This run uses the IHP SG13G2 PDK with a modified .lib file. The gates' delay, capacitance and power values were changed, so the results differ from those of the original IHP SG13G2. The other PDK files (.lef, .gds, wire RC) are unchanged.

`config.mk`:
```
export PLATFORM = ihp-sg13g2
export DESIGN_NAME = key_repeat_filter
export DESIGN_NICKNAME = d
export VERILOG_FILES = /design/src/rtl/key_repeat_filter.sv
export SDC_FILE = /design/constraint.sdc
export NUM_CORES = 1
export LEC_CHECK = 0
export BUFFER_PORTS_ARGS = -buffer_cell sg13g2_buf_4
export CAP_MARGIN = 10
export CORE_MARGIN = 25
export CORE_UTILIZATION = 35
export CTS_CLUSTER_SIZE = 5
export DETAILED_ROUTE_END_ITERATION = 16
export GPL_ROUTABILITY_DRIVEN = 0
export GPL_TIMING_DRIVEN = 0
export LIB_FILES = /design/modified/sg13g2_stdcell_typ_1p20V_25C.lib
export MAX_ROUTING_LAYER = Metal4
export SLEW_MARGIN = 20
export SYNTH_ARGS = -nofsm -noshare
export SYNTH_HDL_FRONTEND = slang
export SYNTH_SLANG_ARGS = --single-unit
```
`constraint.sdc`:
```
create_clock -name clk -period 2.4 [get_ports clk]
set_input_delay 0.12 -clock clk [delete_from_list [all_inputs] [get_ports clk]]
set_output_delay 0.12 -clock clk [all_outputs]
set_load 0.1 [all_outputs]
```
`src/rtl/key_repeat_filter.sv`:
```
// rtl/key_repeat_filter.sv - multi-key synchroniser, debounce and hold-to-repeat pulse generator
//
// Purpose:
//   Conditions N_KEYS active-low push-buttons for the block-movement logic.
//   Each key has its own path: a 2-FF synchroniser, a debounce FSM and an
//   auto-repeat generator. The keys share no counters and are not arbitrated.
//
// Ports:
//   clk        in   1       system clock
//   rst_n      in   1       synchronous active-low reset
//   key_in     in   N_KEYS  raw asynchronous buttons, 0 = pressed
//   rpt_en     in   N_KEYS  per-key auto-repeat enable, 1 = enabled
//   nege_flag  out  N_KEYS  one-cycle pulse when a debounced press is accepted
//   pose_flag  out  N_KEYS  one-cycle pulse when a debounced release is accepted
//   rpt_flag   out  N_KEYS  one-cycle auto-repeat pulse while the key is held
//   move_flag  out  N_KEYS  nege_flag | rpt_flag, registered
//   key_state  out  N_KEYS  debounced level, 0 = pressed
module key_repeat_filter #(
  parameter int N_KEYS        = 4,
  parameter int CNT_DEBOUNCE  = 1_000_000,
  parameter int REPEAT_DELAY  = 25_000_000,
  parameter int REPEAT_PERIOD = 5_000_000,
  parameter int CNT_W         = 25
) (
  input  logic              clk,
  input  logic              rst_n,
  input  logic [N_KEYS-1:0] key_in,
  input  logic [N_KEYS-1:0] rpt_en,
  output logic [N_KEYS-1:0] nege_flag,
  output logic [N_KEYS-1:0] pose_flag,
  output logic [N_KEYS-1:0] rpt_flag,
  output logic [N_KEYS-1:0] move_flag,
  output logic [N_KEYS-1:0] key_state
);

  typedef enum logic [1:0] {
    IDLE      = 2'd0,
    FILTER_DN = 2'd1,
    DOWN      = 2'd2,
    FILTER_UP = 2'd3
  } state_t;

  // Terminal counter values: a count that reaches these has lasted exactly
  // CNT_DEBOUNCE / REPEAT_DELAY / REPEAT_PERIOD cycles.
  localparam logic [CNT_W-1:0] DB_LAST     = CNT_W'(CNT_DEBOUNCE - 1);
  localparam logic [CNT_W-1:0] DELAY_LAST  = CNT_W'(REPEAT_DELAY - 1);
  localparam logic [CNT_W-1:0] PERIOD_LAST = CNT_W'(REPEAT_PERIOD - 1);
  localparam logic [CNT_W-1:0] CNT_ONE     = CNT_W'(1);

  for (genvar i = 0; i < N_KEYS; i++) begin : g_key
    logic             sync1;
    logic             sync2;
    state_t           state;
    logic [CNT_W-1:0] db_cnt;
    logic [CNT_W-1:0] rpt_cnt;
    logic             first;
    logic             nege_r;
    logic             pose_r;
    logic             rpt_r;
    logic             move_r;
    logic             level_r;

    always_ff @(posedge clk) begin
      if (!rst_n) begin
        sync1   <= 1'b1;
        sync2   <= 1'b1;
        state   <= IDLE;
        db_cnt  <= '0;
        rpt_cnt <= '0;
        first   <= 1'b1;
        nege_r  <= 1'b0;
        pose_r  <= 1'b0;
        rpt_r   <= 1'b0;
        move_r  <= 1'b0;
        level_r <= 1'b1;
      end else begin
        sync1  <= key_in[i];
        sync2  <= sync1;
        // Flags are pulses: cleared every cycle unless an event fires below.
        nege_r <= 1'b0;
        pose_r <= 1'b0;
        rpt_r  <= 1'b0;
        move_r <= 1'b0;

        case (state)
          IDLE: begin
            level_r <= 1'b1;
            if (!sync2) begin
              state  <= FILTER_DN;
              db_cnt <= '0;
            end
          end

          FILTER_DN: begin
            if (sync2) begin
              // Bounce: the low level did not last long enough.
              state  <= IDLE;
              db_cnt <= '0;
            end else if (db_cnt == DB_LAST) begin
              state   <= DOWN;
              db_cnt  <= '0;
              nege_r  <= 1'b1;
              move_r  <= 1'b1;
              level_r <= 1'b0;
              rpt_cnt <= '0;
              first   <= 1'b1;
            end else begin
              db_cnt <= db_cnt + CNT_ONE;
            end
          end

          DOWN: begin
            if (sync2) begin
              // Candidate release; rpt_cnt is frozen so a glitch that
              // returns to DOWN resumes the repeat cadence where it was.
              state  <= FILTER_UP;
              db_cnt <= '0;
            end else if (!rpt_en[i]) begin
              rpt_cnt <= '0;
              first   <= 1'b1;
            end else if (rpt_cnt == (first ? DELAY_LAST : PERIOD_LAST)) begin
              rpt_r   <= 1'b1;
              move_r  <= 1'b1;
              rpt_cnt <= '0;
              first   <= 1'b0;
            end else begin
              rpt_cnt <= rpt_cnt + CNT_ONE;
            end
          end

          FILTER_UP: begin
            if (!sync2) begin
              // Release glitch: back to held without any flag.
              state  <= DOWN;
              db_cnt <= '0;
            end else if (db_cnt == DB_LAST) begin
              state   <= IDLE;
              db_cnt  <= '0;
              pose_r  <= 1'b1;
              level_r <= 1'b1;
              rpt_cnt <= '0;
              first   <= 1'b1;
            end else begin
              db_cnt <= db_cnt + CNT_ONE;
            end
          end

          default: begin
            state  <= IDLE;
            db_cnt <= '0;
          end
        endcase
      end
    end

    assign nege_flag[i] = nege_r;
    assign pose_flag[i] = pose_r;
    assign rpt_flag[i]  = rpt_r;
    assign move_flag[i] = move_r;
    assign key_state[i] = level_r;
  end

endmodule

```
`ihp-sg13g2_excerpts/config.mk`:
```
# From ihp-sg13g2/config.mk (excerpt)
# A value set with ?= is a default, which the design's own settings replace.
export DONT_USE_CELLS += \
sg13g2_lgcp_1 \
sg13g2_sighold \
sg13g2_slgcp_1 \
sg13g2_dfrbp_2
export MIN_ROUTING_LAYER    ?= Metal2
export MAX_ROUTING_LAYER    ?= Metal5
```
`ihp-sg13g2_excerpts/tech.lef`:
```
# From ihp-sg13g2/lef/sg13g2_tech.lef (excerpt)
LAYER Metal1
  TYPE ROUTING ;
  DIRECTION HORIZONTAL ;
  PITCH 0.42 ;
  WIDTH 0.16 ;
END Metal1
LAYER Metal2
  TYPE ROUTING ;
  DIRECTION VERTICAL ;
  PITCH 0.48 ;
  WIDTH 0.20 ;
END Metal2
LAYER Metal3
  TYPE ROUTING ;
  DIRECTION HORIZONTAL ;
  PITCH 0.42 ;
  WIDTH 0.20 ;
END Metal3
LAYER Metal4
  TYPE ROUTING ;
  DIRECTION VERTICAL ;
  PITCH 0.48 ;
  WIDTH 0.20 ;
END Metal4
LAYER Metal5
  TYPE ROUTING ;
  DIRECTION HORIZONTAL ;
  PITCH 0.42 ;
  WIDTH 0.20 ;
END Metal5
# From ihp-sg13g2/lef/sg13g2_stdcell.lef (excerpt)
SITE CoreSite
  CLASS CORE ;
  SIZE 0.48 BY 3.78 ;
END CoreSite
```
`ihp-sg13g2_excerpts/setRC.tcl`:
```
# From ihp-sg13g2/setRC.tcl (excerpt)
# kohm/um and pF/um, for estimates until the routed wires are extracted.
set_layer_rc -layer Metal2 -resistance 2.53519E-03 -capacitance 1.69121E-04
set_layer_rc -layer Metal3 -resistance 1.54329E-03 -capacitance 1.82832E-04
set_layer_rc -layer Metal4 -resistance 6.31424E-04 -capacitance 1.66454E-04
set_layer_rc -layer Metal5 -resistance 6.84051E-04 -capacitance 8.57431E-05
set_wire_rc -signal -resistance 2.07259E-03 -capacitance 1.73072E-04
set_wire_rc -clock -resistance 2.48603E-03 -capacitance 1.44812E-04
```
`ihp-sg13g2_excerpts/modified/cells.lib`:
```
/* Modified .lib (not the original IHP SG13G2 values) */
/* An excerpt, not the whole library; the values are the modified ones that the flow read. Cells:
   for some kinds of gate, the type with the most instances after synthesis of the first run. It
   also covers part of the worst setup path after layout of the first run. Delay tables are given
   for some arcs of that path, cut to the rows and columns near its slews and loads. Where several
   tables fit an arc's edges, the slowest sets its delay; tables that set no delay on this path are
   left out. Further tables are examples, with their first few index points only. Everything else is
   left out. */
/* /design/modified/sg13g2_stdcell_typ_1p20V_25C.lib (modified) */
library (sg13g2_stdcell_typ_1p20V_25C) {
  delay_model : table_lookup;
  capacitive_load_unit (1,pf);
  leakage_power_unit : "1pW";
  time_unit : "1ns";
  voltage_unit : "1V";
  nom_voltage : 1.2;
  power_lut_template (POWER_7x7ds1) {
    variable_1 : input_transition_time;
    variable_2 : total_output_net_capacitance;
  }
  lu_table_template (TIMING_DELAY_7x7ds1) {
    variable_1 : input_net_transition;
    variable_2 : total_output_net_capacitance;
  }
  power_lut_template (passive_POWER_7x1ds1) {
    variable_1 : input_transition_time;
  }
  cell (sg13g2_a21oi_1) {
    area : 9.072;
    cell_leakage_power : 88.1473;
    pin (Y) {
      direction : "output";
      function : "!((A1*A2)+B1)";
    }
    pin (A1) {
      direction : "input";
      capacitance : 0.00262211;
    }
    pin (A2) {
      direction : "input";
      capacitance : 0.00265306;
    }
    pin (B1) {
      direction : "input";
      capacitance : 0.00250411;
    }
  }
  cell (sg13g2_a221oi_1) {
    area : 14.5152;
    pin (Y) {
      direction : "output";
      function : "!((A1*A2)+(B1*B2)+C1)";
      timing () {
        related_pin : "C1";
        timing_sense : negative_unate;
        timing_type : combinational;
        when : "(A1 * !A2 * !B1 * !B2)";
        cell_fall (TIMING_DELAY_7x7ds1) {
          index_1 ("0.174, 0.3294, 0.6408");
          index_2 ("0.001, 0.0234");
          values ( \
            "0.0970529, 0.240576", \
            "0.124074, 0.321033", \
            "0.159016, 0.43829" \
          );
        }
      }
    }
    pin (A1) {
      direction : "input";
      capacitance : 0.0025809;
    }
    pin (A2) {
      direction : "input";
      capacitance : 0.00261215;
    }
    pin (B1) {
      direction : "input";
      capacitance : 0.00254434;
    }
    pin (B2) {
      direction : "input";
      capacitance : 0.00262791;
    }
    pin (C1) {
      direction : "input";
      capacitance : 0.00248463;
    }
  }
  cell (sg13g2_and2_1) {
    area : 9.072;
    cell_leakage_power : 83.9421;
    pin (X) {
      direction : "output";
      function : "(A*B)";
      timing () {
        related_pin : "A";
        timing_sense : positive_unate;
        timing_type : combinational;
        cell_rise (TIMING_DELAY_7x7ds1) {
          index_1 ("0.0186, 0.0966");
          index_2 ("0.001, 0.0234");
          values ( \
            "0.0755791, 0.153993", \
            "0.112275, 0.191799" \
          );
        }
      }
    }
    pin (A) {
      direction : "input";
      capacitance : 0.0021866;
    }
    pin (B) {
      direction : "input";
      capacitance : 0.00218106;
    }
  }
  cell (sg13g2_buf_1) {
    area : 7.2576;
    cell_leakage_power : 61.7775;
    pin (X) {
      direction : "output";
      function : "A";
      internal_power () {
        related_pin : "A";
        rise_power (POWER_7x7ds1) {
          index_1 ("0.0186, 0.0966");
          index_2 ("0.001, 0.0234, 0.039");
          values ( \
            "0.00640015, 0.00685935, 0.00684756", \
            "0.00609622, 0.0064726, 0.00655862" \
          );
        }
      }
    }
    pin (A) {
      direction : "input";
      capacitance : 0.00192388;
    }
  }
  cell (sg13g2_buf_2) {
    area : 9.072;
    pin (X) {
      direction : "output";
      function : "A";
      timing () {
        related_pin : "A";
        timing_sense : positive_unate;
        timing_type : combinational;
        cell_fall (TIMING_DELAY_7x7ds1) {
          index_1 ("0.0966, 0.174, 0.3294");
          index_2 ("0.001, 0.0468");
          values ( \
            "0.106088, 0.174562", \
            "0.132088, 0.202639", \
            "0.168769, 0.244506" \
          );
        }
      }
    }
    pin (A) {
      direction : "input";
      capacitance : 0.00222637;
    }
  }
  cell (sg13g2_dfrbpq_1) {
    area : 48.9888;
    cell_leakage_power : 265.468;
    pin (Q) {
      direction : "output";
      function : "IQ";
      timing () {
        related_pin : "CLK";
        timing_sense : non_unate;
        timing_type : rising_edge;
        cell_fall (TIMING_DELAY_7x7ds1) {
          index_1 ("0.0186, 0.0966, 0.174");
          index_2 ("0.001, 0.0234");
          values ( \
            "0.223713, 0.303221", \
            "0.278246, 0.357937", \
            "0.314907, 0.394555" \
          );
        }
      }
    }
    pin (CLK) {
      direction : "input";
      capacitance : 0.00240962;
      internal_power () {
        rise_power (passive_POWER_7x1ds1) {
          index_1 ("0.0186, 0.0966, 0.174");
          values ( \
            "0.0170121, 0.0164172, 0.0164578" \
          );
        }
      }
    }
    pin (D) {
      direction : "input";
      capacitance : 0.00123507;
    }
    pin (RESET_B) {
      direction : "input";
      capacitance : 0.00442539;
    }
    ff (IQ,IQN) {
      clear : "RESET_B'";
      clocked_on : "CLK";
      next_state : "D";
    }
  }
  cell (sg13g2_inv_1) {
    area : 5.4432;
    cell_leakage_power : 22.6812;
    pin (Y) {
      direction : "output";
      function : "!(A)";
      timing () {
        related_pin : "A";
        timing_sense : negative_unate;
        timing_type : combinational;
        cell_rise (TIMING_DELAY_7x7ds1) {
          index_1 ("0.0186, 0.0966");
          index_2 ("0.001, 0.0234");
          values ( \
            "0.0322866, 0.133288", \
            "0.0625384, 0.199985" \
          );
        }
      }
    }
    pin (A) {
      direction : "input";
      capacitance : 0.00237998;
    }
  }
  cell (sg13g2_mux2_1) {
    area : 18.144;
    cell_leakage_power : 162.584;
    pin (X) {
      direction : "output";
      function : "(!S*A0)+(S*A1)";
      timing () {
        related_pin : "A0";
        timing_sense : positive_unate;
        timing_type : combinational;
        cell_rise (TIMING_DELAY_7x7ds1) {
          index_1 ("0.0186, 0.0966, 0.174");
          index_2 ("0.001, 0.0234");
          values ( \
            "0.0777625, 0.147273", \
            "0.112718, 0.182556", \
            "0.136505, 0.207222" \
          );
        }
      }
    }
    pin (A0) {
      direction : "input";
      capacitance : 0.00239127;
    }
    pin (A1) {
      direction : "input";
      capacitance : 0.00248076;
    }
    pin (S) {
      direction : "input";
      capacitance : 0.00434327;
    }
  }
  cell (sg13g2_nand2_1) {
    area : 7.2576;
    cell_leakage_power : 48.7474;
    pin (Y) {
      direction : "output";
      function : "!(A*B)";
    }
    pin (A) {
      direction : "input";
      capacitance : 0.00236646;
    }
    pin (B) {
      direction : "input";
      capacitance : 0.00244206;
    }
  }
  cell (sg13g2_nand4_1) {
    area : 10.8864;
    pin (Y) {
      direction : "output";
      function : "!(A*B*C*D)";
      timing () {
        related_pin : "D";
        timing_sense : negative_unate;
        timing_type : combinational;
        cell_fall (TIMING_DELAY_7x7ds1) {
          index_1 ("0.0966, 0.174");
          index_2 ("0.001, 0.0234");
          values ( \
            "0.130553, 0.347982", \
            "0.1518, 0.376123" \
          );
        }
      }
    }
    pin (A) {
      direction : "input";
      capacitance : 0.00235424;
    }
    pin (B) {
      direction : "input";
      capacitance : 0.00246848;
    }
    pin (C) {
      direction : "input";
      capacitance : 0.00248384;
    }
    pin (D) {
      direction : "input";
      capacitance : 0.00245946;
    }
  }
  cell (sg13g2_nor2_1) {
    area : 7.2576;
    cell_leakage_power : 33.1694;
    pin (Y) {
      direction : "output";
      function : "!(A+B)";
      internal_power () {
        related_pin : "B";
        rise_power (POWER_7x7ds1) {
          index_1 ("0.0186, 0.0966");
          index_2 ("0.001, 0.0234, 0.039");
          values ( \
            "0.00210409, 0.00249764, 0.0025", \
            "0.00202551, 0.00225905, 0.0022925" \
          );
        }
      }
    }
    pin (A) {
      direction : "input";
      capacitance : 0.0026758;
    }
    pin (B) {
      direction : "input";
      capacitance : 0.00256877;
    }
  }
  cell (sg13g2_nor4_2) {
    area : 21.7728;
    pin (Y) {
      direction : "output";
      function : "!(A+B+C+D)";
      timing () {
        related_pin : "A";
        timing_sense : negative_unate;
        timing_type : combinational;
        cell_rise (TIMING_DELAY_7x7ds1) {
          index_1 ("0.0186, 0.0966, 0.174");
          index_2 ("0.001, 0.0468");
          values ( \
            "0.190159, 0.660255", \
            "0.233689, 0.704725", \
            "0.262167, 0.738128" \
          );
        }
      }
    }
    pin (A) {
      direction : "input";
      capacitance : 0.00506781;
    }
    pin (B) {
      direction : "input";
      capacitance : 0.0050311;
    }
    pin (C) {
      direction : "input";
      capacitance : 0.00499141;
    }
    pin (D) {
      direction : "input";
      capacitance : 0.00486989;
    }
  }
  cell (sg13g2_o21ai_1) {
    area : 9.072;
    cell_leakage_power : 69.652;
    pin (Y) {
      direction : "output";
      function : "!((A1+A2)*B1)";
      timing () {
        related_pin : "A1";
        timing_sense : negative_unate;
        timing_type : combinational;
        cell_rise (TIMING_DELAY_7x7ds1) {
          index_1 ("0.0186, 0.0966, 0.174");
          index_2 ("0.001, 0.0234");
          values ( \
            "0.108283, 0.362276", \
            "0.154464, 0.414772", \
            "0.184492, 0.459699" \
          );
        }
      }
    }
    pin (A1) {
      direction : "input";
      capacitance : 0.00333783;
    }
    pin (A2) {
      direction : "input";
      capacitance : 0.00330719;
    }
    pin (B1) {
      direction : "input";
      capacitance : 0.00317753;
    }
  }
  cell (sg13g2_or2_1) {
    area : 9.072;
    cell_leakage_power : 57.4475;
    pin (X) {
      direction : "output";
      function : "(A+B)";
      timing () {
        related_pin : "A";
        timing_sense : positive_unate;
        timing_type : combinational;
        cell_rise (TIMING_DELAY_7x7ds1) {
          index_1 ("0.0186, 0.0966, 0.174");
          index_2 ("0.001, 0.0234");
          values ( \
            "0.0941324, 0.204309", \
            "0.156196, 0.267247", \
            "0.19622, 0.308723" \
          );
        }
      }
    }
    pin (A) {
      direction : "input";
      capacitance : 0.00227125;
    }
    pin (B) {
      direction : "input";
      capacitance : 0.00211335;
    }
  }
  cell (sg13g2_tiehi) {
    area : 7.2576;
    cell_leakage_power : 36.5816;
    pin (L_HI) {
      direction : "output";
      function : "1";
    }
  }
  cell (sg13g2_xnor2_1) {
    area : 14.5152;
    cell_leakage_power : 89.5928;
    pin (Y) {
      direction : "output";
      function : "!(A^B)";
      timing () {
        related_pin : "B";
        timing_sense : positive_unate;
        timing_type : combinational;
        when : "A";
        cell_rise (TIMING_DELAY_7x7ds1) {
          index_1 ("0.174, 0.3294");
          index_2 ("0.001, 0.0234");
          values ( \
            "0.133847, 0.209994", \
            "0.167016, 0.245911" \
          );
        }
      }
    }
    pin (A) {
      direction : "input";
      capacitance : 0.00590288;
    }
    pin (B) {
      direction : "input";
      capacitance : 0.00534273;
    }
  }
}
```
Results with the modified .lib:
Word level (Yosys, flattened, before mapping). Index checks and enable logic that the tools add are counted.

Bits in writable memories: 0. Memory bits (read-only): 0. Word-level logic and storage cells: 312. Output and inout port bits: 20. Bits in latches: 0. Flip-flop bits (word level): 240. Memories: 0.

Equal/unequal tests: 60. Bitwise gates (word level): 0. Magnitude comparators: 0. Divide/modulo/power cells: 0. Muxes and demuxes: 156. $add $sub $neg: 8. Multipliers: 0. Reduce and logical (&&, ||, !) cells: 44. Shift-type cells: 0.

Operators with widths (count): 25-bit 2-to-1 mux (48); 25-bit one-hot mux with 4 select lines (4); 25-bit one-hot mux with 3 select lines (4); 25-bit by 1-bit adder with 25-bit output (second input constant) (8); 25-bit by 20-bit equality test with 1-bit output (second input constant) (4); 25-bit equality test (4); 1-bit 2-to-1 mux (60); 2-bit != test (second input constant) (28); 2-bit 2-to-1 mux (24); 5-bit AND reduction (8); 3-bit != test (second input constant) (12); 2-bit one-hot mux with 4 select lines (4); 4-bit AND reduction (8); 1-bit one-hot mux with 3 select lines (8); 2-bit AND reduction (12); 3-bit nonzero test (8); 2-bit equality test (second input constant) (8); 3-bit AND reduction (4); 2-bit by 1-bit equality test with 1-bit output (second input constant) (4); 2-bit logical NOT (4); 1-bit one-hot mux with 2 select lines (4).

Depth between registers and ports, before layout. Gate-level depths: netlist of the first run.

Depth after elaboration: 6. Depth in mapped cells: 12. Gate-level depth less buffers: 7.

Worst setup path before layout of the first run. Ideal clock, no wire load.

Path type: flip-flop to flip-flop. Start: reg g_key[2].db_cnt[4]. End: reg g_key[2].rpt_cnt[24]. Arrival: 2.223 ns. Stages on the path, launching flop included: 10. Slack: -0.009 ns. Required time: 2.214 ns. Cell sequence: dfrbpq_1 > nand4_1 > or2_1 > buf_4 > nor4_2 > a21o_1 > buf_8 > nand4_1 > or3_1 > a21oi_2.

Longest elaborated chain between the ends: 4. Elaborated cells on any way between the ends: 5. Those cells by class: 1 x eq/ne; 4 x mux.

Ends and longest elaborated chain: start, declared (RTL line 54) `logic [CNT_W-1:0] db_cnt;`; start signal, assigned (RTL line 108) `db_cnt <= db_cnt + CNT_ONE;`; start signal, assigned (RTL line 144) `db_cnt <= db_cnt + CNT_ONE;`; 25-bit by 20-bit equality test with 1-bit output (*) (RTL line 99, 136); 25-bit 2-to-1 mux (*); 25-bit 2-to-1 mux (on tied branches); 25-bit one-hot mux with 3 select lines (*); end signal, assigned (RTL line 127) `rpt_cnt <= rpt_cnt + CNT_ONE;`; end, declared (RTL line 55) `logic [CNT_W-1:0] rpt_cnt;`.

Every way passes the cells marked *; elsewhere a longest branch is shown, timed or not. The select of a mux whose other input is x is not followed. A chain may end at the register's enable or synchronous reset.

Worst setup path after layout of the first run.
Start: reg g_key[3].db_cnt[6]. End: reg g_key[3].rpt_cnt[11].

Longest elaborated chain between the ends: 4. Elaborated cells on any way between the ends: 5. Those cells by class: 1 x eq/ne; 4 x mux.

Ends and longest elaborated chain (RTL line): start, declared (54); start signal, assigned (108); start signal, assigned (144); 25-bit by 20-bit equality test with 1-bit output (*) (99, 136); 25-bit 2-to-1 mux (*); 25-bit 2-to-1 mux (on tied branches); 25-bit one-hot mux with 3 select lines (*); end signal, assigned (127); end, declared (55).

Marks and branches as above.

Cells and area after synthesis of the first run, for the excerpt's cell types.
Cells by type: dfrbpq_1 (count 240, area of all instances 11757.3 µm²); nor2_1 (count 218, area of all instances 1582.2 µm²); buf_1 (count 157, area of all instances 1139.4 µm²); nand2_1 (count 92, area of all instances 667.7 µm²); xnor2_1 (count 77, area of all instances 1117.7 µm²); nand4_1 (count 65, area of all instances 707.6 µm²); inv_1 (count 65, area of all instances 353.8 µm²); o21ai_1 (count 63, area of all instances 571.5 µm²); a21oi_1 (count 62, area of all instances 562.5 µm²); and2_1 (count 52, area of all instances 471.7 µm²); or2_1 (count 18, area of all instances 163.3 µm²); buf_2 (count 10, area of all instances 90.7 µm²); a221oi_1 (count 5, area of all instances 72.6 µm²); nor4_2 (count 4, area of all instances 87.1 µm²); mux2_1 (count 3, area of all instances 54.4 µm²); tiehi (count 1, area of all instances 7.3 µm²); types not in the excerpt (17) (count 417, area of all instances 4747.5 µm²); total (count 1549, area of all instances 24154.3 µm²).

Worst setup path after layout of the first run, arc by arc. Loads are pin plus wire capacitance. Wire resistance can move a delay away from a plain table lookup.

Path type: flip-flop to flip-flop. Clock arrival at the launching flip-flop: 0.3321 ns.

Arc by arc: dfrbpq_1 (timing arc CLK to Q, edge in and out rise to fall, wire delay to the input 0.0000 ns, input transition 0.0239 ns, load capacitance 0.0205 pF, cell delay 0.2965 ns, arrival at the output 0.6286 ns); nor4_2 (timing arc B to Y, edge in and out fall to rise, wire delay to the input 0.0002 ns, input transition 0.1022 ns, load capacitance 0.0032 pF, cell delay 0.2503 ns, arrival at the output 0.8791 ns); nand4_1 (timing arc D to Y, edge in and out rise to fall, wire delay to the input 0.0000 ns, input transition 0.1696 ns, load capacitance 0.0031 pF, cell delay 0.1712 ns, arrival at the output 1.0503 ns); buf_2 (timing arc A to X, edge in and out fall to fall, wire delay to the input 0.0000 ns, input transition 0.1003 ns, load capacitance 0.0224 pF, cell delay 0.1391 ns, arrival at the output 1.1894 ns); nor4_2 (timing arc A to Y, edge in and out fall to rise, wire delay to the input 0.0005 ns, input transition 0.0520 ns, load capacitance 0.0096 pF, cell delay 0.2968 ns, arrival at the output 1.4867 ns); a221oi_1 (timing arc C1 to Y, edge in and out rise to fall, wire delay to the input 0.0002 ns, input transition 0.2658 ns, load capacitance 0.0053 pF, cell delay 0.1463 ns, arrival at the output 1.6332 ns); buf_4 (timing arc A to X, edge in and out fall to fall, wire delay to the input 0.0000 ns, input transition 0.1638 ns, load capacitance 0.0212 pF, cell delay 0.1480 ns, arrival at the output 1.7812 ns); buf_16 (timing arc A to X, edge in and out fall to fall, wire delay to the input 0.0004 ns, input transition 0.0386 ns, load capacitance 0.0687 pF, cell delay 0.0920 ns, arrival at the output 1.8736 ns); buf_16 (timing arc A to X, edge in and out fall to fall, wire delay to the input 0.0008 ns, input transition 0.0311 ns, load capacitance 0.0316 pF, cell delay 0.0811 ns, arrival at the output 1.9555 ns); buf_16 (timing arc A to X, edge in and out fall to fall, wire delay to the input 0.0004 ns, input transition 0.0241 ns, load capacitance 0.0502 pF, cell delay 0.0810 ns, arrival at the output 2.0369 ns); nor4_2 (timing arc A to Y, edge in and out fall to rise, wire delay to the input 0.0005 ns, input transition 0.0272 ns, load capacitance 0.0065 pF, cell delay 0.2513 ns, arrival at the output 2.2888 ns); xnor2_1 (timing arc B to Y, edge in and out rise to rise, wire delay to the input 0.0001 ns, input transition 0.2356 ns, load capacitance 0.0024 pF, cell delay 0.1519 ns, arrival at the output 2.4407 ns); and2_1 (timing arc A to X, edge in and out rise to rise, wire delay to the input 0.0000 ns, input transition 0.0949 ns, load capacitance 0.0030 pF, cell delay 0.1186 ns, arrival at the output 2.5594 ns).

Arrival: 2.5594 ns. Required time: 2.5616 ns. Slack: 0.0022 ns.

Results with the modified .lib:
==> results_tabular.tex, run 1 <==
\begin{tabular}{lr}
\hline
Metric & Value \\
\hline
\multicolumn{2}{l}{\textbf{Global route}} \\
\quad Wire length of the first global-routing pass & 69400 um \\
\quad Global-route usage over all layers & 7.93\% \\
\quad Global route total overflow & 0 \\
\quad Via count of the first global-routing pass & 11.2k \\
\quad Initial antenna violation count & 0 \\
\quad Largest net degree at the start of global routing & 9 \\
\multicolumn{2}{l}{\textbf{Finish}} \\
\quad Ratio of cells with drive above 1 in the final layout & 12.3\% \\
\quad Area delta synth->final & 27.0\% \\
\quad Number of diodes & 0 \\
\quad Net count reported at finish & 2008 \\
\quad Area of the multi-input gates & 11300 um\^{}2 \\
\quad Filler Cells Inserted & 4076 \\
\quad Post-route cell area & 30700 um\^{}2 \\
\quad Core Util, Final & 44.9\% \\
\quad Total area of sequential cells & 11800 um\^{}2 \\
\multicolumn{2}{l}{\textbf{Setup path}} \\
\quad CP Class & reg -> reg \\
\quad Critical path arrival & 2560 ps \\
\quad Startpoint kind of the worst setup timing path & register \\
\quad Data required time of the critical path & 2560 ps \\
\quad Critical Path Sink Type & register \\
\quad Cells on worst reg2reg path & 12 \\
\quad Crit-path max FO & 8 \\
\multicolumn{2}{l}{\textbf{Timing}} \\
\quad Worst-case setup margin in the final layout & 2.23 ps \\
\quad Clock Skew & 8.94 ps \\
\quad Pin slew with the least headroom to its limit & 545 ps \\
\quad Final critical-path required period & 2400 ps \\
\quad Max-slew headroom & 78.3\% \\
\quad Endpoints failing hold & 0 \\
\quad Number of max-fanout violations in the final report & 0 \\
\quad Part of the cycle the worst path needs & 99.9\% \\
\quad Number of max-slew violations in the final report & 0 \\
\quad Fmax achieved & 417 MHz \\
\quad Count of final setup violators & 0 \\
\quad RSZ-0062 raised after global routing & yes \\
\quad Worst-case hold slack & 45.8 ps \\
\quad Setup TNS & 0 ps \\
\multicolumn{2}{l}{\textbf{Floorplanning}} \\
\quad Top Ports & 30 \\
\quad Number of well taps & 0 \\
\quad Floorplan die area & 97800 um\^{}2 \\
\quad Die extent in y & 313 um \\
\quad Cell row count & 69 \\
\quad Starting Density & 35.3\% \\
\quad Die width & 313 um \\
\quad Area of the core & 68400 um\^{}2 \\
\multicolumn{2}{l}{\textbf{Placed design}} \\
\quad Number of buffer cells added on primary ports & 29 \\
\quad Pre-CTS WS & -624 ps \\
\quad Area of placed instances & 26700 um\^{}2 \\
\quad Placed wire-length estimate & 31800 um \\
\multicolumn{2}{l}{\textbf{Worst hold path}} \\
\quad Hold Crit Class & in -> reg \\
\quad Number of stages on the worst hold path & 2 \\
\multicolumn{2}{l}{\textbf{Drt}} \\
\quad DRT Wirelength & 44300 um \\
\quad \# DRC & 0 \\
\quad DRC violation total after the first TritonRoute iteration & 537 \\
\quad Remaining antenna violation count & 0 \\
\quad 1st-pass router iterations & 4 \\
\quad Average wire length per cell after detail routing & 22.2 um \\
\quad DR vias & 11.4k \\
\quad Mean number of vias per cell & 5.72 \\
\multicolumn{2}{l}{\textbf{Synth}} \\
\quad Synthesized area & 24200 um\^{}2 \\
\quad Synth unique cells & 33 \\
\quad Share of the yosys chip area belonging to registers & 48.7\% \\
\quad Flop and latch count out of synthesis & 240 \\
\quad Number of warnings printed during yosys synthesis & 1 \\
\quad Gate count of the mapped netlist & 1549 \\
\quad Synthesized area divided by synthesized cell count & 15.6 um\^{}2 \\
\multicolumn{2}{l}{\textbf{Clock tree}} \\
\quad Count of clock tree sinks & 240 \\
\quad Number of clock buffers inserted by TritonCTS & 57 \\
\quad Htree depth & 3 \\
\quad Register clock-pin slew on the reported worst setup and hold paths & 20 ps \\
\quad Clock tree from TritonCTS & done \\
\quad Root cell of the clock tree & sg13g2\_buf\_8 \\
\quad Clock network latency to the later pin of the worst-skew pair & 340 ps \\
\quad Clk buf depth & 3 \\
\multicolumn{2}{l}{\textbf{Power and ir drop}} \\
\quad Static leakage & 1550 nW \\
\quad Worst voltage drop across the vdd grid & 6.95 mV \\
\quad PwrDens & 433 nW/um\^{}2 \\
\multicolumn{2}{l}{\textbf{Run}} \\
\quad Max-capacitance violation count & 0 \\
\multicolumn{2}{l}{\textbf{Status}} \\
\quad Outcome & complete, no violations \\
\hline
\end{tabular}
metal layers:
| metal | wire, um | vias up | global-route usage [%] |
|---|---|---|---|
| Metal5 | 0 | - | - |
| Metal4 | 1190 | 0 | 0.0869 |
| Metal3 | 18600 | 246 | 9.02 |
| Metal2 | 24500 | 5125 | 14.4 |
| Metal1 | - | 6052 | - |
placed cells by master, fill, tap and decap left out, drive strengths merged:
cell type	synthesis	layout
and4	18	18
nand4	65	65
a21o	18	18
a221oi	5	5
nand3	64	64
xor2	68	68
and3	20	20
xnor2	77	77
inv	65	65
dlygate4sd3	0	3
or2	18	18
a21oi	64	64
or3	8	8
nand3b	20	20
o21ai	63	63
mux2	3	3
or4	8	8
tiehi	1	240
nand2	92	92
and2	52	52
dfrbpq	240	240
nor2	218	218
buf	172	377
nand2b	25	25
nor3	62	62
nor4	62	62
a22oi	21	21
nor2b	20	20
timing repair:
action                                  4_1_cts  5_1_grt
endpoints found under the setup margin      116      133
endpoints found under the hold margin         3        0
hold buffers                                  3        0
setup buffers                                23       64
gates resized for setup                      49      106
pin swaps                                    38       78
final timing paths:
check | endpoint | slack (ps) | from
min | g_key[0].sync1$_SDFF_PN1_ | 50 | key_in[0]
min reg2reg | g_key[1].sync2$_SDFF_PN1_ | 370 | g_key[1].sync1$_SDFF_PN1_
max reg2reg | g_key[3].rpt_cnt[11]$_SDFFE_PN0P_ | 2 | g_key[3].db_cnt[6]$_SDFFE_PN0P_
max | g_key[3].rpt_cnt[11]$_SDFFE_PN0P_ | 2 | g_key[3].db_cnt[6]$_SDFFE_PN0P_
cell families after synthesis:
group / after synthesis / synth area share, %
flip-flops: 240 / 48.7
multiplexers: 3 / 0.225
AO/OA/AOI/OAI: 171 / 7.01
XOR/XNOR: 145 / 8.71
AND/OR/NAND/NOR: 752 / 28.4
other: 1 / 0.0300
buffers and inverters: 237 / 6.93
report_power, final:
group          switching (W)  internal [W]
Combinational       0.000132     0.0000578
Sequential        0.00000182       0.00831
Clock                0.00124       0.00353
Total                0.00138        0.0119
worst max-delay path, cell delays in order, from the launching register on:
cell             delay [ps]
sg13g2_dfrbpq_1         300
sg13g2_nor4_2           250
sg13g2_nand4_1          170
sg13g2_buf_2            140
sg13g2_nor4_2           300
sg13g2_a221oi_1         150
sg13g2_buf_4            150
sg13g2_buf_16            90
sg13g2_buf_16            80
sg13g2_buf_16            80
sg13g2_nor4_2           250
sg13g2_xnor2_1          150
sg13g2_and2_1           120
per-stage QoR:
step | std cells | power (W)
after global routing | 1996 | 0.0135
after global placement | 1817 | 0.00854
after detailed placement | 1865 | 0.00855
after floorplan | 1788 | 0.00848
final | 1996 | 0.0133
after CTS | 1945 | 0.0133
sequential cells by signal, indices dropped and copies added, names as in the netlist:
| register | cells |
|---|---|
| g_key.rpt_r | 4 |
| g_key.db_cnt | 100 |
| g_key.first | 4 |
| g_key.sync1 | 4 |
| g_key.move_r | 4 |
| g_key.pose_r | 4 |
| g_key.rpt_cnt | 100 |
| g_key.state | 8 |
| g_key.nege_r | 4 |
| g_key.sync2 | 4 |
| g_key.level_r | 4 |
synth_stat cells:
library cell | instances | area [um^2]
sg13g2_nand2b_1 | 25 | 227
sg13g2_tiehi | 1 | 7.26
sg13g2_inv_1 | 65 | 354
sg13g2_or2_1 | 18 | 163
sg13g2_a21oi_2 | 2 | 29.0
sg13g2_nand3_1 | 64 | 581
sg13g2_nor3_1 | 60 | 544
sg13g2_nor2_1 | 218 | 1580
sg13g2_nand2_1 | 92 | 668
sg13g2_dfrbpq_1 | 240 | 11800
sg13g2_nand3b_1 | 20 | 254
sg13g2_buf_8 | 2 | 47.2
sg13g2_nor4_1 | 58 | 631
sg13g2_nor3_2 | 2 | 32.7
sg13g2_mux2_1 | 3 | 54.4
sg13g2_buf_1 | 157 | 1140
sg13g2_a21o_1 | 18 | 229
sg13g2_nor2b_1 | 20 | 181
sg13g2_buf_2 | 10 | 90.7
sg13g2_and2_1 | 52 | 472
sg13g2_a221oi_1 | 5 | 72.6
sg13g2_o21ai_1 | 63 | 572
sg13g2_and3_1 | 20 | 254
sg13g2_or4_1 | 8 | 116
sg13g2_buf_4 | 3 | 43.5
sg13g2_nor4_2 | 4 | 87.1
sg13g2_or3_1 | 8 | 102
sg13g2_nand4_1 | 65 | 708
sg13g2_and4_1 | 18 | 261
sg13g2_xnor2_1 | 77 | 1120
sg13g2_xor2_1 | 68 | 987
sg13g2_a22oi_1 | 21 | 228
sg13g2_a21oi_1 | 62 | 562
layout make-up:
| type | instances | area share, % |
|---|---|---|
| Sequential cell | 240 | 38.5 |
| Buffer | 156 | 4.35 |
| Clock buffer | 57 | 7.79 |
| Tie cell | 240 | 5.68 |
| Timing Repair Buffer | 167 | 5.75 |
| Multi-Input combinational cell | 1071 | 36.8 |
| Inverter | 65 | 1.16 |
Note: power is estimated with default switching activity, not from simulation.
==> run 2: changes to the inputs <==
--- a/config.mk
+++ b/config.mk
@@ -9,6 +9,7 @@
 export CAP_MARGIN = 10
 export CORE_MARGIN = 25
 export CORE_UTILIZATION = 35
+export CTS_BUF_LIST = sg13g2_buf_4
 export CTS_CLUSTER_SIZE = 5
 export DETAILED_ROUTE_END_ITERATION = 16
 export GPL_ROUTABILITY_DRIVEN = 0
Results with the modified .lib:
==> results_tabular.tex, run 2 (synthesis results as in run 1) <==
\begin{tabular}{lr}
\hline
Metric & Value \\
\hline
\multicolumn{2}{l}{\textbf{Placed design}} \\
\quad Pre-CTS WS & -624 ps (unchanged) \\
\quad Number of buffer cells added on primary ports & 29 (unchanged) \\
\quad Placed wire-length estimate & 31800 um (unchanged) \\
\multicolumn{2}{l}{\textbf{Drt}} \\
\quad Average wire length per cell after detail routing & 21.8 um (-1.9\%) \\
\quad DR vias & 11.4k (+0.14\%) \\
\quad DRC violation total after the first TritonRoute iteration & 538 (+0.19\%) \\
\quad \# DRC & 0 (unchanged) \\
\quad DRT Wirelength & 44100 um (-0.39\%) \\
\quad Remaining antenna violation count & 0 (unchanged) \\
\quad Mean number of vias per cell & 5.64 (-1.4\%) \\
\quad 1st-pass router iterations & 4 (unchanged) \\
\multicolumn{2}{l}{\textbf{Timing}} \\
\quad Worst-case setup margin in the final layout & 10.5 ps (+8.26 ps) \\
\quad Final critical-path required period & 2390 ps (-8.26 ps) \\
\quad Clock Skew & 14.2 ps (+5.26 ps) \\
\quad Part of the cycle the worst path needs & 99.6\% (-0.34 points) \\
\quad Pin slew with the least headroom to its limit & 474 ps (-70.4 ps) \\
\quad Number of max-fanout violations in the final report & 0 (unchanged) \\
\quad Worst-case hold slack & 40.1 ps (-5.76 ps) \\
\quad Fmax achieved & 418 MHz (+0.35\%) \\
\quad RSZ-0062 raised after global routing & yes \\
\quad Setup TNS & 0 ps (unchanged) \\
\quad Endpoints failing hold & 0 (unchanged) \\
\quad Max-slew headroom & 81.1\% (+2.8 points) \\
\quad Count of final setup violators & 0 (unchanged) \\
\quad Number of max-slew violations in the final report & 0 (unchanged) \\
\multicolumn{2}{l}{\textbf{Floorplanning}} \\
\quad Die width & 313 um (unchanged) \\
\quad Area of the core & 68400 um\^{}2 (unchanged) \\
\quad Starting Density & 35.3\% (unchanged) \\
\quad Cell row count & 69 (unchanged) \\
\quad Top Ports & 30 (unchanged) \\
\quad Number of well taps & 0 (unchanged) \\
\quad Die extent in y & 313 um (unchanged) \\
\quad Floorplan die area & 97800 um\^{}2 (unchanged) \\
\multicolumn{2}{l}{\textbf{Global route}} \\
\quad Wire length of the first global-routing pass & 69300 um (-0.10\%) \\
\quad Largest net degree at the start of global routing & 9 (unchanged) \\
\quad Initial antenna violation count & 0 (unchanged) \\
\quad Global route total overflow & 0 (unchanged) \\
\quad Via count of the first global-routing pass & 11.2k (+0.25\%) \\
\quad Global-route usage over all layers & 7.94\% (+0.0093 points) \\
\multicolumn{2}{l}{\textbf{Run}} \\
\quad Max-capacitance violation count & 0 (unchanged) \\
\multicolumn{2}{l}{\textbf{Setup path}} \\
\quad Data required time of the critical path & 2660 ps (+100 ps) \\
\quad Crit-path max FO & 8 (unchanged) \\
\quad Critical-path cell list & and4\_1 > nand4\_1 > nor4\_2 > a221oi\_1 > buf\_4 > buf\_16 > buf\_16 > buf\_16 > buf\_16 > nor3\_2 > xnor2\_1 > and2\_1 \\
\quad Critical path's largest stage delay & 330 ps (+30 ps) \\
\quad Slowest library cell on the worst path & sg13g2\_nor4\_2 \\
\quad CP Class & reg -> reg \\
\quad Critical path arrival & 2650 ps (+90 ps) \\
\quad Critical Path Sink Type & register \\
\quad Startpoint kind of the worst setup timing path & register \\
\quad Crit-path most repeated cell & sg13g2\_buf\_16 \\
\multicolumn{2}{l}{\textbf{Clock tree}} \\
\quad Clock tree from TritonCTS & done \\
\quad Root cell of the clock tree & sg13g2\_buf\_4 \\
\quad Clock network latency to the later pin of the worst-skew pair & 450 ps (+110 ps) \\
\quad Htree depth & 3 (unchanged) \\
\quad Register clock-pin slew on the reported worst setup and hold paths & 40 ps (+20 ps) \\
\quad Count of clock tree sinks & 240 (unchanged) \\
\quad Number of clock buffers inserted by TritonCTS & 61 (+7.0\%) \\
\quad Clk buf depth & 3 (unchanged) \\
\multicolumn{2}{l}{\textbf{Power and ir drop}} \\
\quad PwrDens & 357 nW/um\^{}2 (-18\%) \\
\quad Cell-internal power & 0.00946 W (-21\%) \\
\quad Gate power share & 1.8\% (+0.4 points) \\
\quad Net switching component of the power & 0.00106 W (-23\%) \\
\quad Fraction of power spent switching nets & 10.1\% (-0.25 points) \\
\quad Static leakage & 1570 nW (+1.1\%) \\
\quad Worst voltage drop across the vdd grid & 3.94 mV (-43\%) \\
\quad Fraction of power consumed by the clock network & 19.6\% (-16 points) \\
\quad Proportion of power drawn by flip-flops and latches & 78.6\% (+16 points) \\
\multicolumn{2}{l}{\textbf{Status}} \\
\quad Outcome & complete, no violations \\
\multicolumn{2}{l}{\textbf{Finish}} \\
\quad Filler Cells Inserted & 4203 (+3.1\%) \\
\quad Area delta synth->final & 22.1\% \\
\quad Number of diodes & 0 (unchanged) \\
\quad Highest-count cells in the layout ignoring fill and taps & 240 x sg13g2\_tiehi, 237 x sg13g2\_buf\_1, 210 x sg13g2\_dfrbpq\_1, 199 x sg13g2\_nor2\_1, 102 x sg13g2\_buf\_4 \\
\quad Area of the multi-input gates & 11300 um\^{}2 (-0.21\%) \\
\quad Leading registers by flop count & g\_key.db\_cnt (100), g\_key.rpt\_cnt (100), g\_key.state (8) \\
\quad Net count reported at finish & 2018 (+0.50\%) \\
\quad Commonest non-fill, non-tap cell in the layout & sg13g2\_tiehi \\
\quad Ratio of cells with drive above 1 in the final layout & 13.2\% (+0.85 points) \\
\quad Total area of sequential cells & 11800 um\^{}2 (+0.17\%) \\
\multicolumn{2}{l}{\textbf{Worst hold path}} \\
\quad Hold Crit Class & in -> reg \\
\hline
\end{tabular}
run 2: cell types whose count changed in the layout (fill, tap and decap cells not counted), sizes merged:
cell	change
inv	+17
dlygate4sd3	+1
buf	+13
run 2: layer usage:
layer | wire length, um | GRT usage (%)
Metal5 | 0 | -
Metal2 | 24400 | 14.4
Metal4 | 1240 | 0.143
Metal3 | 18500 | 9.01
run 2: worst max-delay path, delay by kind of cell (launching register included):
| kind | cells | cell delay (ps) |
|---|---|---|
| XOR/XNOR | 1 | 150 |
| AND/OR/NAND/NOR | 5 | 1120 |
| flip-flops | 1 | 310 |
| AO/OA/AOI/OAI | 1 | 150 |
| buffers and inverters | 5 | 470 |
run 2: timing repair:
| item | in CTS | in global routing |
|---|---|---|
| hold endpoints to repair | 4 | 0 |
| setup buffers | 23 | 70 |
| endpoints found under the setup margin | 114 | 133 |
| hold buffers | 4 | 0 |
| pin swaps | 41 | 79 |
| gates resized for setup | 54 | 119 |
run 2: metrics by stage:
step	std cells	cell area, um^2	util, %	power, W
4_1_cts	1970	28300	41.3	0.0106
3_3_place_gp	1817	26300	38.5	0.00854
2_1_floorplan	1788	25900	-	0.00848
6_report	2027	29500	43.1	0.0105
5_1_grt	2027	29500	43.1	0.0108
3_5_place_dp	1865	26700	39.0	0.00855
run 2: worst paths after layout:
kind                                          from                                end  depth (start not counted)  slack [ps]
setup / recovery  g_key[3].db_cnt[19]$_SDFFE_PN0P_  g_key[3].rpt_cnt[16]$_SDFFE_PN0P_                         12          10
hold / removal                           rpt_en[1]          g_key[1].rpt_r$_SDFF_PN0_                          3          40
setup reg to reg  g_key[3].db_cnt[19]$_SDFFE_PN0P_  g_key[3].rpt_cnt[16]$_SDFFE_PN0P_                         12          10
hold reg to reg          g_key[1].sync1$_SDFF_PN1_          g_key[1].sync2$_SDFF_PN1_                          1         380
run 2: layout make-up:
cell class	count	area share [%]
Sequential cell	240	40.1
Multi-Input combinational cell	1071	38.2
Timing Repair Buffer	172	6.38
Tie cell	240	5.91
Buffer	157	4.72
Clock buffer	65	3.20
Inverter	65	1.21
Clock inverter	17	0.332
run 2: power by group through the flow:
stage	logic, W	clock network, W	registers (W)
after floorplan	0.000104	0	0.00838
after global placement	0.000156	0	0.00838
after detailed placement	0.000171	0	0.00838
after CTS	0.000177	0.00211	0.00827
after global routing	0.000219	0.00229	0.00826
final	0.000189	0.00206	0.00828
